This run uses the ASAP7 PDK with modified .lib files. The gates' delay, capacitance and power values were changed, so the results differ from those of the original ASAP7. The other PDK files (.lef, .gds, wire RC) are unchanged.

===== config.mk =====
export PLATFORM = asap7
export DESIGN_NAME = dla_cmd_sequencer
export DESIGN_NICKNAME = d
export VERILOG_FILES = /design/src/rtl/dla_seq_pkg.sv /design/src/rtl/dla_desc_fifo.sv /design/src/rtl/dla_cmd_sequencer.sv
export SDC_FILE = /design/constraint.sdc
export NUM_CORES = 1
export LEC_CHECK = 0
export BUFFER_PORTS_ARGS = -buffer_cell BUFx2_ASAP7_75t_R
export CORE_MARGIN = 1.2
export CORE_UTILIZATION = 55
export CORNER = TC
export CTS_BUF_LIST = BUFx4_ASAP7_75t_R BUFx8_ASAP7_75t_R
export DETAILED_ROUTE_END_ITERATION = 6
export GPL_ROUTABILITY_DRIVEN = 0
export PLACE_DENSITY_LB_ADDON = 0.1
export SLEW_MARGIN = 40
export SYNTH_ARGS = -nofsm -noshare
export SYNTH_HDL_FRONTEND = slang
export SYNTH_HIERARCHICAL = 1
export SYNTH_MINIMUM_KEEP_SIZE = 0
export SYNTH_SLANG_ARGS = --single-unit
export TC_NLDM_LIB_FILES = /design/modified/asap7sc7p5t_AO_RVT_TT_nldm_211120.lib /design/modified/asap7sc7p5t_INVBUF_RVT_TT_nldm_220122.lib /design/modified/asap7sc7p5t_OA_RVT_TT_nldm_211120.lib /design/modified/asap7sc7p5t_SIMPLE_RVT_TT_nldm_211120.lib /design/modified/asap7sc7p5t_SEQ_RVT_TT_nldm_220123.lib

===== constraint.sdc =====
# times in ps, capacitances in fF
create_clock -name clk -period 880 [get_ports clk]
set_input_delay 132 -clock clk [delete_from_list [all_inputs] [get_ports clk]]
set_output_delay 132 -clock clk [all_outputs]
set_load 5 [all_outputs]

===== src/rtl/dla_seq_pkg.sv =====
// rtl/dla_seq_pkg.sv - shared types and constants for the DLA command sequencer
package dla_seq_pkg;

  typedef enum logic [3:0] {
    ST_IDLE,
    ST_WR_MAP,
    ST_WR_SH1,
    ST_WR_SH2,
    ST_WR_START,
    ST_WAIT_DONE,
    ST_WR_CLEAR,
    ST_SETTLE,
    ST_ERROR
  } seq_state_e;

  localparam logic [1:0] WSEL_MAP   = 2'd0;
  localparam logic [1:0] WSEL_SH1   = 2'd1;
  localparam logic [1:0] WSEL_SH2   = 2'd2;
  localparam logic [1:0] WSEL_OPCFG = 2'd3;

  localparam int DESC_W     = 128;
  localparam int MAP_LSB    = 0;
  localparam int SH1_LSB    = 32;
  localparam int SH2_LSB    = 64;
  localparam int OPCFG_LSB  = 96;

  localparam int          OPCFG_START_BIT = 0;
  localparam logic [31:0] START_MASK      = 32'd1 << OPCFG_START_BIT;

  // Extract one 32-bit register word from a descriptor.
  function automatic logic [31:0] desc_word(input logic [DESC_W-1:0] d, input int lsb);
    return d[lsb +: 32];
  endfunction

endpackage


===== src/rtl/dla_desc_fifo.sv =====
// rtl/dla_desc_fifo.sv - DEPTH x WIDTH descriptor FIFO with wrap-bit pointers
module dla_desc_fifo #(
  parameter int DEPTH = 4,
  parameter int WIDTH = 128
) (
  input  logic             clk,
  input  logic             rst,
  input  logic             push,
  input  logic [WIDTH-1:0] wdata,
  input  logic             pop,
  output logic [WIDTH-1:0] rdata,
  output logic             full,
  output logic             empty
);

  localparam int AW = $clog2(DEPTH);

  logic [AW:0]      wr_ptr;
  logic [AW:0]      rd_ptr;
  logic [WIDTH-1:0] mem [DEPTH];
  logic             do_push;
  logic             do_pop;

  // Full/empty come only from the pointer flops, so ready never depends on pop.
  assign empty   = (wr_ptr == rd_ptr);
  assign full    = (wr_ptr[AW] != rd_ptr[AW]) && (wr_ptr[AW-1:0] == rd_ptr[AW-1:0]);
  assign do_push = push && !full;
  assign do_pop  = pop && !empty;
  assign rdata   = mem[rd_ptr[AW-1:0]];

  // Pointer update; push and pop in the same cycle both take effect.
  always_ff @(posedge clk or posedge rst) begin
    if (rst) begin
      wr_ptr <= '0;
      rd_ptr <= '0;
    end else begin
      if (do_push) wr_ptr <= wr_ptr + 1'b1;
      if (do_pop)  rd_ptr <= rd_ptr + 1'b1;
    end
  end

  // Storage array; contents are don't-care while empty, so no reset.
  always_ff @(posedge clk) begin
    if (do_push) mem[wr_ptr[AW-1:0]] <= wdata;
  end

endmodule


===== src/rtl/dla_cmd_sequencer.sv =====
// rtl/dla_cmd_sequencer.sv - queues layer descriptors and programs the DLA control registers
module dla_cmd_sequencer
  import dla_seq_pkg::*;
#(
  parameter int DEPTH          = 4,
  parameter int TIMEOUT_CYCLES = 1048576,
  parameter int CNT_W          = 16
) (
  input  logic              clk,
  input  logic              rst,
  input  logic              desc_valid,
  output logic              desc_ready,
  input  logic [127:0]      desc_data,
  output logic              ctrl_reg_w_en,
  output logic [1:0]        ctrl_reg_wsel,
  output logic [31:0]       ctrl_reg_wdata,
  input  logic              dla_done,
  input  logic              err_clr,
  output logic              busy,
  output logic [CNT_W-1:0]  layer_cnt,
  output logic              irq_done,
  output logic              err_timeout
);

  localparam int              WD_W    = (TIMEOUT_CYCLES > 2) ? $clog2(TIMEOUT_CYCLES) : 1;
  localparam logic [WD_W-1:0] WD_LAST = WD_W'(TIMEOUT_CYCLES - 1);

  seq_state_e          state;
  seq_state_e          state_nxt;
  logic [DESC_W-1:0]   shadow;
  logic [DESC_W-1:0]   fifo_rdata;
  logic                fifo_full;
  logic                fifo_empty;
  logic                fifo_push;
  logic                fifo_pop;
  logic [WD_W-1:0]     wd_cnt;
  logic                settle_cnt;
  logic [CNT_W-1:0]    layer_cnt_q;
  logic                err_q;
  logic [31:0]         opcfg;

  assign desc_ready  = !fifo_full;
  assign fifo_push   = desc_valid && desc_ready;
  assign fifo_pop    = (state == ST_IDLE) && !fifo_empty;
  assign opcfg       = desc_word(shadow, OPCFG_LSB);
  assign busy        = (state != ST_IDLE) || !fifo_empty;
  assign irq_done    = (state == ST_WR_CLEAR) && fifo_empty;
  assign layer_cnt   = layer_cnt_q;
  assign err_timeout = err_q;

  dla_desc_fifo #(
    .DEPTH (DEPTH),
    .WIDTH (DESC_W)
  ) u_fifo (
    .clk   (clk),
    .rst   (rst),
    .push  (fifo_push),
    .wdata (desc_data),
    .pop   (fifo_pop),
    .rdata (fifo_rdata),
    .full  (fifo_full),
    .empty (fifo_empty)
  );

  // State, shadow descriptor, watchdog, settle timer, layer counter and sticky error.
  always_ff @(posedge clk or posedge rst) begin
    if (rst) begin
      state       <= ST_IDLE;
      shadow      <= '0;
      wd_cnt      <= '0;
      settle_cnt  <= 1'b0;
      layer_cnt_q <= '0;
      err_q       <= 1'b0;
    end else begin
      state <= state_nxt;
      if (fifo_pop) shadow <= fifo_rdata;
      wd_cnt     <= (state == ST_WAIT_DONE) ? wd_cnt + 1'b1 : '0;
      settle_cnt <= (state == ST_SETTLE) ? !settle_cnt : 1'b0;
      if (state == ST_WR_CLEAR) layer_cnt_q <= layer_cnt_q + 1'b1;
      if (state == ST_WAIT_DONE && !dla_done && wd_cnt == WD_LAST) err_q <= 1'b1;
      else if (state == ST_ERROR && err_clr) err_q <= 1'b0;
    end
  end

  // Next-state logic and Moore decode of the register write port.
  always_comb begin
    state_nxt      = state;
    ctrl_reg_w_en  = 1'b0;
    ctrl_reg_wsel  = WSEL_MAP;
    ctrl_reg_wdata = '0;
    case (state)
      ST_IDLE: begin
        if (!fifo_empty) state_nxt = ST_WR_MAP;
      end
      ST_WR_MAP: begin
        ctrl_reg_w_en  = 1'b1;
        ctrl_reg_wsel  = WSEL_MAP;
        ctrl_reg_wdata = desc_word(shadow, MAP_LSB);
        state_nxt      = ST_WR_SH1;
      end
      ST_WR_SH1: begin
        ctrl_reg_w_en  = 1'b1;
        ctrl_reg_wsel  = WSEL_SH1;
        ctrl_reg_wdata = desc_word(shadow, SH1_LSB);
        state_nxt      = ST_WR_SH2;
      end
      ST_WR_SH2: begin
        ctrl_reg_w_en  = 1'b1;
        ctrl_reg_wsel  = WSEL_SH2;
        ctrl_reg_wdata = desc_word(shadow, SH2_LSB);
        state_nxt      = ST_WR_START;
      end
      ST_WR_START: begin
        ctrl_reg_w_en  = 1'b1;
        ctrl_reg_wsel  = WSEL_OPCFG;
        ctrl_reg_wdata = opcfg | START_MASK;
        state_nxt      = ST_WAIT_DONE;
      end
      ST_WAIT_DONE: begin
        if (dla_done)              state_nxt = ST_WR_CLEAR;
        else if (wd_cnt == WD_LAST) state_nxt = ST_ERROR;
      end
      ST_WR_CLEAR: begin
        ctrl_reg_w_en  = 1'b1;
        ctrl_reg_wsel  = WSEL_OPCFG;
        ctrl_reg_wdata = opcfg & ~START_MASK;
        state_nxt      = ST_SETTLE;
      end
      ST_SETTLE: begin
        if (settle_cnt) state_nxt = ST_IDLE;
      end
      ST_ERROR: begin
        if (err_clr) state_nxt = ST_IDLE;
      end
      default: state_nxt = ST_IDLE;
    endcase
  end

endmodule


===== asap7_excerpts/config.mk =====
# Some lines of asap7/config.mk
# A value set with ?= is a default, which the design's own settings replace.
export DONT_USE_CELLS          = *x1p*_ASAP7* *xp*_ASAP7*
export DONT_USE_CELLS          += SDF* ICG*
export PLACE_DENSITY ?= 0.60
export MIN_ROUTING_LAYER       ?= M2
export MIN_CLK_ROUTING_LAYER   ?= M4
export MAX_ROUTING_LAYER       ?= M7

===== asap7_excerpts/tech.lef =====
# Some lines of asap7/lef/asap7_tech_1x_201209.lef
LAYER M2
  TYPE ROUTING ;
  DIRECTION HORIZONTAL ;
  WIDTH 0.018 ;
  PITCH 0.045 0.036 ;
END M2
LAYER M3
  TYPE ROUTING ;
  DIRECTION VERTICAL ;
  PITCH 0.036 ;
  WIDTH 0.018 ;
END M3
LAYER M4
  TYPE ROUTING ;
  DIRECTION HORIZONTAL ;
  PITCH 0.048 ;
  WIDTH 0.024 ;
END M4
LAYER M5
  TYPE ROUTING ;
  DIRECTION VERTICAL ;
  PITCH 0.048 ;
  WIDTH 0.024 ;
END M5
LAYER M6
  TYPE ROUTING ;
  DIRECTION HORIZONTAL ;
  PITCH 0.064 ;
  WIDTH 0.032 ;
END M6
LAYER M7
  TYPE ROUTING ;
  DIRECTION VERTICAL ;
  PITCH 0.064 ;
  WIDTH 0.032 ;
  TYPE ROUTING ;
  DIRECTION VERTICAL ;
END M7
# Some lines of asap7/lef/asap7sc7p5t_28_R_1x_220121a.lef
SITE asap7sc7p5t
  CLASS CORE ;
  SIZE 0.054 BY 0.270 ;
END asap7sc7p5t

===== asap7_excerpts/setRC.tcl =====
# Some lines of asap7/setRC.tcl
# kohm/um and fF/um, for estimates until the routed wires are extracted.
set_layer_rc -layer M2 -resistance 4.62311E-02 -capacitance 1.84542E-01
set_layer_rc -layer M3 -resistance 3.63251E-02 -capacitance 1.53955E-01
set_layer_rc -layer M4 -resistance 2.03083E-02 -capacitance 1.89434E-01
set_layer_rc -layer M5 -resistance 1.93005E-02 -capacitance 1.71593E-01
set_layer_rc -layer M6 -resistance 1.18619E-02 -capacitance 1.76146E-01
set_layer_rc -layer M7 -resistance 1.25311E-02 -capacitance 1.47030E-01
set_wire_rc -signal -resistance 3.23151E-02 -capacitance 1.73323E-01
set_wire_rc -clock -resistance 5.13971E-02 -capacitance 1.44549E-01

===== asap7_excerpts/modified/cells.lib =====
/* modified .lib (not the original values) */
/* An excerpt, not the whole library; the values are the modified ones that the flow read. Cells:
   for some kinds of gate, the type with the most instances after synthesis. It also covers part of
   the worst setup path after synthesis. Delay tables are given for some arcs of that path, cut to
   the rows and columns near its slews and loads. Where several tables fit an arc's edges, the
   slowest sets its delay; tables that set no delay on this path are left out. The other tables are
   samples, cut to their first index points. All files have the units and conditions of the first.
   Everything else is left out. */
/* /design/modified/asap7sc7p5t_AO_RVT_TT_nldm_211120.lib (modified) */
library (asap7sc7p5t_AO_RVT_TT_nldm_211120) {
  delay_model : table_lookup;
  capacitive_load_unit (1,ff);
  leakage_power_unit : "1pW";
  time_unit : "1ps";
  voltage_unit : "1V";
  nom_voltage : 0.7;
  lu_table_template (delay_template_7x7_x1) {
    variable_1 : input_net_transition;
    variable_2 : total_output_net_capacitance;
  }
  power_lut_template (power_template_7x7_x1) {
    variable_1 : input_transition_time;
    variable_2 : total_output_net_capacitance;
  }
  cell (AO21x1_ASAP7_75t_R) {
    area : 0.08748;
    leakage_power () {
      value : 203.839;
    }
    pin (Y) {
      direction : output;
      function : "(A1 * A2) + (B)";
      timing () {
        related_pin : "B";
        timing_sense : positive_unate;
        timing_type : combinational;
        when : "(!A1 * A2)";
        cell_rise (delay_template_7x7_x1) {
          index_1 ("10, 20, 40, 80");
          index_2 ("0.72, 1.44, 2.88");
          values ( \
            "20.3241, 24.3729, 32.0395", \
            "24.2127, 28.2739, 35.956", \
            "29.6448, 33.7704, 41.5351", \
            "37.0214, 41.2495, 48.9639" \
          );
        }
      }
      internal_power () {
        related_pin : "B";
        when : "(!A1 * !A2)";
        rise_power (power_template_7x7_x1) {
          index_1 ("5, 10");
          index_2 ("0.72, 1.44, 2.88");
          values ( \
            "0.0656968, 0.0683319, 0.0704893", \
            "0.0629928, 0.065479, 0.0677157" \
          );
        }
      }
    }
    pin (A1) {
      direction : input;
      capacitance : 0.622748;
    }
    pin (A2) {
      direction : input;
      capacitance : 0.638422;
    }
    pin (B) {
      direction : input;
      capacitance : 0.639225;
    }
  }
}
/* /design/modified/asap7sc7p5t_INVBUF_RVT_TT_nldm_220122.lib (modified) */
library (asap7sc7p5t_INVBUF_RVT_TT_nldm_211120) {
  lu_table_template (delay_template_7x7_x1) {
    variable_1 : input_net_transition;
    variable_2 : total_output_net_capacitance;
  }
  cell (BUFx2_ASAP7_75t_R) {
    area : 0.0729;
    leakage_power () {
      value : 225.103;
    }
    pin (Y) {
      direction : output;
      function : "A";
      timing () {
        related_pin : "A";
        timing_sense : positive_unate;
        timing_type : combinational;
        cell_fall (delay_template_7x7_x1) {
          index_1 ("10, 20, 40, 80, 160, 320");
          index_2 ("2.88, 5.76, 11.52");
          values ( \
            "24.3859, 29.9125, 40.0751", \
            "28.1601, 33.6163, 43.886", \
            "35.0927, 40.641, 50.8446", \
            "44.6719, 50.5058, 60.8196", \
            "57.965, 64.2216, 74.7959", \
            "75.8021, 82.7423, 93.88" \
          );
        }
      }
    }
    pin (A) {
      direction : input;
      capacitance : 0.683877;
    }
  }
  cell (INVx1_ASAP7_75t_R) {
    area : 0.04374;
    leakage_power () {
      value : 45.5313;
    }
    pin (Y) {
      direction : output;
      function : "!A";
      timing () {
        related_pin : "A";
        timing_sense : negative_unate;
        timing_type : combinational;
        cell_fall (delay_template_7x7_x1) {
          index_1 ("10, 20, 40, 80");
          index_2 ("2.88, 5.76, 11.52");
          values ( \
            "21.0683, 34.2919, 60.7206", \
            "26.1304, 39.3297, 65.8866", \
            "34.9081, 49.7696, 76.1901", \
            "47.1392, 66.9423, 96.6114" \
          );
        }
      }
    }
    pin (A) {
      direction : input;
      capacitance : 0.836903;
    }
  }
}
/* /design/modified/asap7sc7p5t_OA_RVT_TT_nldm_211120.lib (modified) */
library (asap7sc7p5t_OA_RVT_TT_nldm_211120) {
  lu_table_template (delay_template_7x7_x1) {
    variable_1 : input_net_transition;
    variable_2 : total_output_net_capacitance;
  }
  cell (OA211x2_ASAP7_75t_R) {
    area : 0.11664;
    pin (Y) {
      direction : output;
      function : "(A1 * B * C) + (A2 * B * C)";
      timing () {
        related_pin : "B";
        timing_sense : positive_unate;
        timing_type : combinational;
        when : "(A1 * A2 * C)";
        cell_fall (delay_template_7x7_x1) {
          index_1 ("10, 20, 40");
          index_2 ("1.44, 2.88");
          values ( \
            "67.7771, 75.2157", \
            "73.8499, 81.2526", \
            "87.8192, 95.124" \
          );
        }
      }
    }
    pin (A1) {
      direction : input;
      capacitance : 0.47833;
    }
    pin (A2) {
      direction : input;
      capacitance : 0.50657;
    }
    pin (B) {
      direction : input;
      capacitance : 0.385936;
    }
    pin (C) {
      direction : input;
      capacitance : 0.396365;
    }
  }
  cell (OA21x2_ASAP7_75t_R) {
    area : 0.10206;
    leakage_power () {
      value : 288.072;
    }
    pin (Y) {
      direction : output;
      function : "(A1 * B) + (A2 * B)";
    }
    pin (A1) {
      direction : input;
      capacitance : 0.54359;
    }
    pin (A2) {
      direction : input;
      capacitance : 0.573193;
    }
    pin (B) {
      direction : input;
      capacitance : 0.561201;
    }
  }
}
/* /design/modified/asap7sc7p5t_SIMPLE_RVT_TT_nldm_211120.lib (modified) */
library (asap7sc7p5t_SIMPLE_RVT_TT_nldm_211120) {
  lu_table_template (delay_template_7x7_x1) {
    variable_1 : input_net_transition;
    variable_2 : total_output_net_capacitance;
  }
  power_lut_template (power_template_7x7_x1) {
    variable_1 : input_transition_time;
    variable_2 : total_output_net_capacitance;
  }
  cell (AND2x2_ASAP7_75t_R) {
    area : 0.08748;
    pin (Y) {
      direction : output;
      function : "(A * B)";
      timing () {
        related_pin : "B";
        timing_sense : positive_unate;
        timing_type : combinational;
        cell_fall (delay_template_7x7_x1) {
          index_1 ("10, 20, 40, 80, 160");
          index_2 ("1.44, 2.88");
          values ( \
            "20.9049, 24.0476", \
            "24.6162, 27.7385", \
            "31.1409, 34.3716", \
            "40.3309, 43.7727", \
            "53.2316, 57.0796" \
          );
        }
      }
    }
    pin (A) {
      direction : input;
      capacitance : 0.642824;
    }
    pin (B) {
      direction : input;
      capacitance : 0.700008;
    }
  }
  cell (AND3x1_ASAP7_75t_R) {
    area : 0.08748;
    leakage_power () {
      value : 116.882;
    }
    pin (Y) {
      direction : output;
      function : "(A * B * C)";
    }
    pin (A) {
      direction : input;
      capacitance : 0.784374;
    }
    pin (B) {
      direction : input;
      capacitance : 0.73551;
    }
    pin (C) {
      direction : input;
      capacitance : 0.734546;
    }
  }
  cell (NAND2x1_ASAP7_75t_R) {
    area : 0.08748;
    leakage_power () {
      value : 118.606;
    }
    pin (Y) {
      direction : output;
      function : "(!A) + (!B)";
      timing () {
        related_pin : "A";
        timing_sense : negative_unate;
        timing_type : combinational;
        cell_rise (delay_template_7x7_x1) {
          index_1 ("5, 10");
          index_2 ("0.72, 1.44");
          values ( \
            "11.9337, 15.3425", \
            "13.9064, 17.4271" \
          );
        }
      }
    }
    pin (A) {
      direction : input;
      capacitance : 1.0595;
    }
    pin (B) {
      direction : input;
      capacitance : 1.05965;
    }
  }
  cell (NOR2x1_ASAP7_75t_R) {
    area : 0.08748;
    leakage_power () {
      value : 109.964;
    }
    pin (Y) {
      direction : output;
      function : "(!A * !B)";
      timing () {
        related_pin : "B";
        timing_sense : negative_unate;
        timing_type : combinational;
        cell_rise (delay_template_7x7_x1) {
          index_1 ("20, 40");
          index_2 ("0.72, 1.44");
          values ( \
            "16.084, 20.731", \
            "20.535, 26.7422" \
          );
        }
      }
      internal_power () {
        related_pin : "B";
        rise_power (power_template_7x7_x1) {
          index_1 ("5, 10");
          index_2 ("0.72, 1.44, 2.88");
          values ( \
            "0.212115, 0.216272, 0.21926", \
            "0.205391, 0.211787, 0.213561" \
          );
        }
      }
    }
    pin (A) {
      direction : input;
      capacitance : 1.14155;
    }
    pin (B) {
      direction : input;
      capacitance : 1.15959;
    }
  }
  cell (OR2x2_ASAP7_75t_R) {
    area : 0.08748;
    leakage_power () {
      value : 133.666;
    }
    pin (Y) {
      direction : output;
      function : "(A) + (B)";
      timing () {
        related_pin : "A";
        timing_sense : positive_unate;
        timing_type : combinational;
        cell_rise (delay_template_7x7_x1) {
          index_1 ("5, 10");
          index_2 ("1.44, 2.88");
          values ( \
            "21.8674, 25.8548", \
            "23.9525, 27.9587" \
          );
        }
      }
    }
    pin (A) {
      direction : input;
      capacitance : 0.496583;
    }
    pin (B) {
      direction : input;
      capacitance : 0.510349;
    }
  }
  cell (TIEHIx1_ASAP7_75t_R) {
    area : 0.04374;
    leakage_power () {
      value : 1.6046;
    }
    pin (H) {
      direction : output;
      function : "1";
    }
  }
  cell (XNOR2x2_ASAP7_75t_R) {
    area : 0.16038;
    leakage_power () {
      value : 262.556;
    }
    pin (Y) {
      direction : output;
      function : "(A * B) + (!A * !B)";
      timing () {
        related_pin : "B";
        timing_sense : negative_unate;
        timing_type : combinational;
        when : "!A";
        cell_rise (delay_template_7x7_x1) {
          index_1 ("10, 20, 40, 80");
          index_2 ("1.44, 2.88");
          values ( \
            "36.2796, 40.2817", \
            "39.9211, 43.9534", \
            "45.9562, 49.9849", \
            "54.2974, 58.3352" \
          );
        }
      }
    }
    pin (A) {
      direction : input;
      capacitance : 1.20609;
    }
    pin (B) {
      direction : input;
      capacitance : 1.16603;
    }
  }
}
/* /design/modified/asap7sc7p5t_SEQ_RVT_TT_nldm_220123.lib (modified) */
library (asap7sc7p5t_SEQ_RVT_TT_nldm_220123) {
  lu_table_template (delay_template_7x7) {
    variable_1 : input_net_transition;
    variable_2 : total_output_net_capacitance;
  }
  power_lut_template (passive_power_template_7x1) {
    variable_1 : input_transition_time;
  }
  cell (DFFASRHQNx1_ASAP7_75t_R) {
    area : 0.37908;
    pin (QN) {
      direction : output;
      function : "IQN";
      timing () {
        related_pin : "CLK";
        timing_sense : non_unate;
        timing_type : rising_edge;
        cell_fall (delay_template_7x7) {
          index_1 ("5, 10, 20");
          index_2 ("1.44, 2.88, 5.76");
          values ( \
            "108.709, 125.694, 150.807", \
            "111.934, 128.928, 154.04", \
            "118.216, 135.213, 160.329" \
          );
        }
      }
    }
    pin (CLK) {
      direction : input;
      capacitance : 0.611027;
    }
    pin (D) {
      direction : input;
      capacitance : 0.741416;
    }
    pin (RESETN) {
      direction : input;
      capacitance : 0.976523;
    }
    pin (SETN) {
      direction : input;
      capacitance : 1.42487;
    }
    ff (IQN,IQNN) {
      clear : "!SETN";
      clocked_on : "CLK";
      next_state : "!D";
      preset : "!RESETN";
    }
  }
  cell (DFFHQNx1_ASAP7_75t_R) {
    area : 0.2916;
    leakage_power () {
      value : 319.334;
    }
    pin (QN) {
      direction : output;
      function : "IQN";
    }
    pin (CLK) {
      direction : input;
      capacitance : 0.626652;
      internal_power () {
        when : "(!D * !QN)";
        fall_power (passive_power_template_7x1) {
          index_1 ("5, 10");
          values ( \
            "0.413163, 0.410692" \
          );
        }
      }
    }
    pin (D) {
      direction : input;
      capacitance : 0.737645;
    }
    ff (IQN,IQNN) {
      clocked_on : "CLK";
      next_state : "!D";
    }
  }
}

Results with the modified .lib:
==> Cells and area after synthesis, for the excerpt's cell types <==
{ "synth_cell_usage": {"columns": ["lib_cell", "count", "area_um2"], "rows": [
  ["DFFHQNx1", 512, 149.299],
  ["AO21x1", 508, 44.440],
  ["NOR2x1", 392, 34.292],
  ["INVx1", 356, 15.571],
  ["NAND2x1", 331, 28.956],
  ["OA21x2", 259, 26.434],
  ["BUFx2", 208, 15.163],
  ["DFFASRHQNx1", 175, 66.339],
  ["AND3x1", 146, 12.772],
  ["OA211x2", 138, 16.096],
  ["OR2x2", 75, 6.561],
  ["XNOR2x2", 18, 2.887],
  ["AND2x2", 11, 0.962],
  ["TIEHIx1", 2, 0.087],
  ["other types (28)", 344, 46.350],
  ["all cells", 3475, 466.210]
]} }

==> Worst setup path after synthesis, arc by arc <==
No wires, ideal clock.
{ "synth_launch": {"path_type": "register to register", "launch_clk_at_ps": 0.0} }
{ "synth_path_arcs": {"columns": ["lib_cell", "pins", "edge_in_out", "input_slew_ps", "fanout", "load_fF", "arc_delay_ps"], "rows": [
  ["DFFASRHQNx1", "CLK to QN", "rise to fall", 0.0, 4, 4.09, 133.0],
  ["BUFx2", "A to Y", "fall to fall", 85.7, 10, 7.19, 54.1],
  ["XNOR2x2", "B to Y", "fall to rise", 32.0, 3, 2.63, 46.9],
  ["AND3x1", "A to Y", "rise to rise", 24.4, 3, 1.80, 32.9],
  ["INVx1", "A to Y", "rise to fall", 22.3, 2, 5.70, 40.2],
  ["AND2x2", "B to Y", "fall to fall", 58.3, 5, 2.79, 38.5],
  ["AND2x2", "B to Y", "fall to fall", 16.0, 3, 2.33, 25.1],
  ["OA211x2", "B to Y", "fall to fall", 17.0, 1, 0.68, 68.1],
  ["BUFx2", "A to Y", "fall to fall", 23.9, 3, 3.15, 30.0],
  ["BUFx3", "A to Y", "fall to fall", 16.2, 10, 8.64, 31.4],
  ["BUFx4f", "A to Y", "fall to fall", 25.0, 10, 11.57, 34.4],
  ["NOR2x1", "B to Y", "fall to rise", 25.3, 1, 0.63, 16.6],
  ["AO21x1", "B to Y", "rise to rise", 22.4, 1, 0.74, 25.0]
]} }
{ "synth_path_end": {"t_arrival_ps": 576.1, "t_required_ps": 840.9, "setup_slack_ps": 264.8} }

Results with the modified .lib:
==> reports/metrics.yaml <==
clock_tree:
  clk_latency_ps: 103
  cts_buffer_depth: 3
  clockRootBuffer: "BUFx8"
  post_cts_resized: 0
  htree_levels: 3
  cts_setup_buffers: 0
  clock-sinks: 683
  cts_tree: "built"
  cts_hold_buffers: 0
  cts_buffers: 77
  clk_pin_slew_ps: 19
routing:
  drc_errors: 0
  drt_iter0_drc: 795
  num_vias: 31000
  drt_pass1_iterations: 4
  ant_nets: 0
  wl_mm: 10.5
  post_drt_wl_per_cell_um: 2.60
  drt-vias-per-instance: 7.69
critical_path:
  rrSetupSlack_ps: 165
  worstPathRequired_ps: 748
  crit_chain: "NAND2x1, OR2x2, BUFx3, OAI22x1, AO221x1, BUFx2"
  critPathLaunch: "state[3]"
  critical_path_class: "reg2out"
  reg2reg_from: "u_fifo/wr_ptr[1]"
  cp_max_fo: 31
  r2r_cells: 10
  slowest_delay_ps: 181
  arrival_ps: 705
  cp-start-kind: "flip-flop"
  r2r_end: "u_fifo/mem[0][59]"
  crit_end: "ctrl_reg_wdata[20]"
  worst_setup_path_end_kind: "primary output"
  cp_slowest_cell: "DFFASRHQNx1"
sta:
  setup_viol: 0
  period_share_pct: 95.1
  period_needed_ps: 837
  fmax_ghz: 1.20
  fin_skew_ps: 8.26
  fin_tns_setup_ps: 0
  drv_slew: 0
  finalHoldViolCount: 0
  rsz0062_at_grt: "no"
  slew_headroom_pct: 18.4
  tightest_slew_ps: 261
finish:
  drive_gt1_share_pct: 28.1
  fin_area_um2: 506
  area_growth_pct: 9.18
  diodes: 0
  nets: 3842
job:
  max-cap-violations: 0
outcome:
  status: "complete, no violations"
grt:
  grt_pass1_wl_mm: 15.7
  grt_pass1_vias: 28700
  grt_max_degree: 129
  overflow: 0
  grt_use_total_pct: 12.4
min_path:
  hp-class: "in2async"
place:
  dpl-instance-area_um2: 477
  port_buffers: 186
  dpl.hpwl_mm: 6.76
power_and_ir_drop:
  p_leak_nw: 584
  powerDensity_nw_per_um2: 9060
  ir_worst_vdd_mv: 3.37
die:
  initial_core_util_pct: 56.0
  die_h_um: 31.4
  dieWidth_um: 31.4
  ios: 188
  num_rows: 106
  core_um2: 828
  dieArea_um2: 988
synth:
  netlist_area_um2: 464
  yosys_warnings: 33
  avgSynthCellArea_um2: 0.134
  netlist_instances: 3456
flip-flops by register name (all words and copies together) (netlist names):
| signal | cells |
|---|---|
| err_timeout | 1 |
| layer_cnt | 16 |
| settle_cnt | 1 |
| shadow | 127 |
| state | 4 |
| u_fifo/mem | 508 |
| u_fifo/rd_ptr | 3 |
| u_fifo/wr_ptr | 3 |
| wd_cnt | 20 |
cell usage in the layout (no fill, tap or decap), types with 31 or more instances in the layout:
master	count
INVx1	353
AND3x1	145
DFFASRHQNx1	175
AO22x2	119
NAND2x1	329
BUFx2	190
DFFHQNx1	508
BUFx8	93
NOR2x1	389
AO21x1	504
OR2x2	75
OA211x2	137
OAI22x1	31
BUFx3	33
AO221x1	31
OA21x2	258
BUFx4	41
TIEHIx1	175
where the power goes:
part | switching, mW | internal (mW) | total [mW]
logic | 1.46 | 0.873 | 2.34
clock network | 0.390 | 0.311 | 0.701
registers | 0.331 | 1.22 | 1.55
total | 2.18 | 2.40 | 4.59
critical path: cells and delay by family, from the launching register on:
| kind | cells | cell delay [ps] |
|---|---|---|
| simple gates | 2 | 134 |
| compound gates | 2 | 156 |
| flops | 1 | 181 |
| buf+inv | 2 | 92 |
per-layer routing:
metal  routed length [µm]  GRT usage, %
M2                   3950          29.0
M3                   5040          24.8
M4                   1160          3.83
M5                    329          2.92
M6                     15             0
M7                      0             0
per-stage QoR:
step	cells	power, mW	utilization, %	hold slack (ps)	setup slack, ps
6_report	4032	4.59	61.1	29.6	43.4
5_1_grt	4032	4.75	61.1	24.6	24.3
4_1_cts	4004	4.50	60.0	24.2	49.7
3_5_place_dp	3868	3.81	57.6	114	172
3_3_place_gp	3853	3.76	57.3	108	173
2_1_floorplan	3629	3.46	-	104	265
worst min-delay path by stage:
stage	from	end	slack [ps]	depth (start not counted)
after floorplan	wd_cnt[19]	wd_cnt[19]	104	1
after global placement	wd_cnt[19]	wd_cnt[19]	108	1
after detailed placement	wd_cnt[19]	wd_cnt[19]	114	1
after CTS	rst	shadow[118]	24	2
after global routing	rst	shadow[118]	25	2
final	rst	shadow[118]	30	2
layout make-up:
| cell class | count | area, µm² |
|---|---|---|
| tap | 266 | 7.76 |
| tie | 175 | 7.65 |
| multi-input combinational | 2135 | 209 |
| sequential | 683 | 214 |
| inverter | 356 | 15.8 |
| clock inverter | 4 | 0.204 |
| clock buffer | 132 | 20.1 |
| timing repair buffer | 281 | 31.1 |
| fill | 4220 | 322 |
No activity file was read; power rests on OpenSTA's default activity.
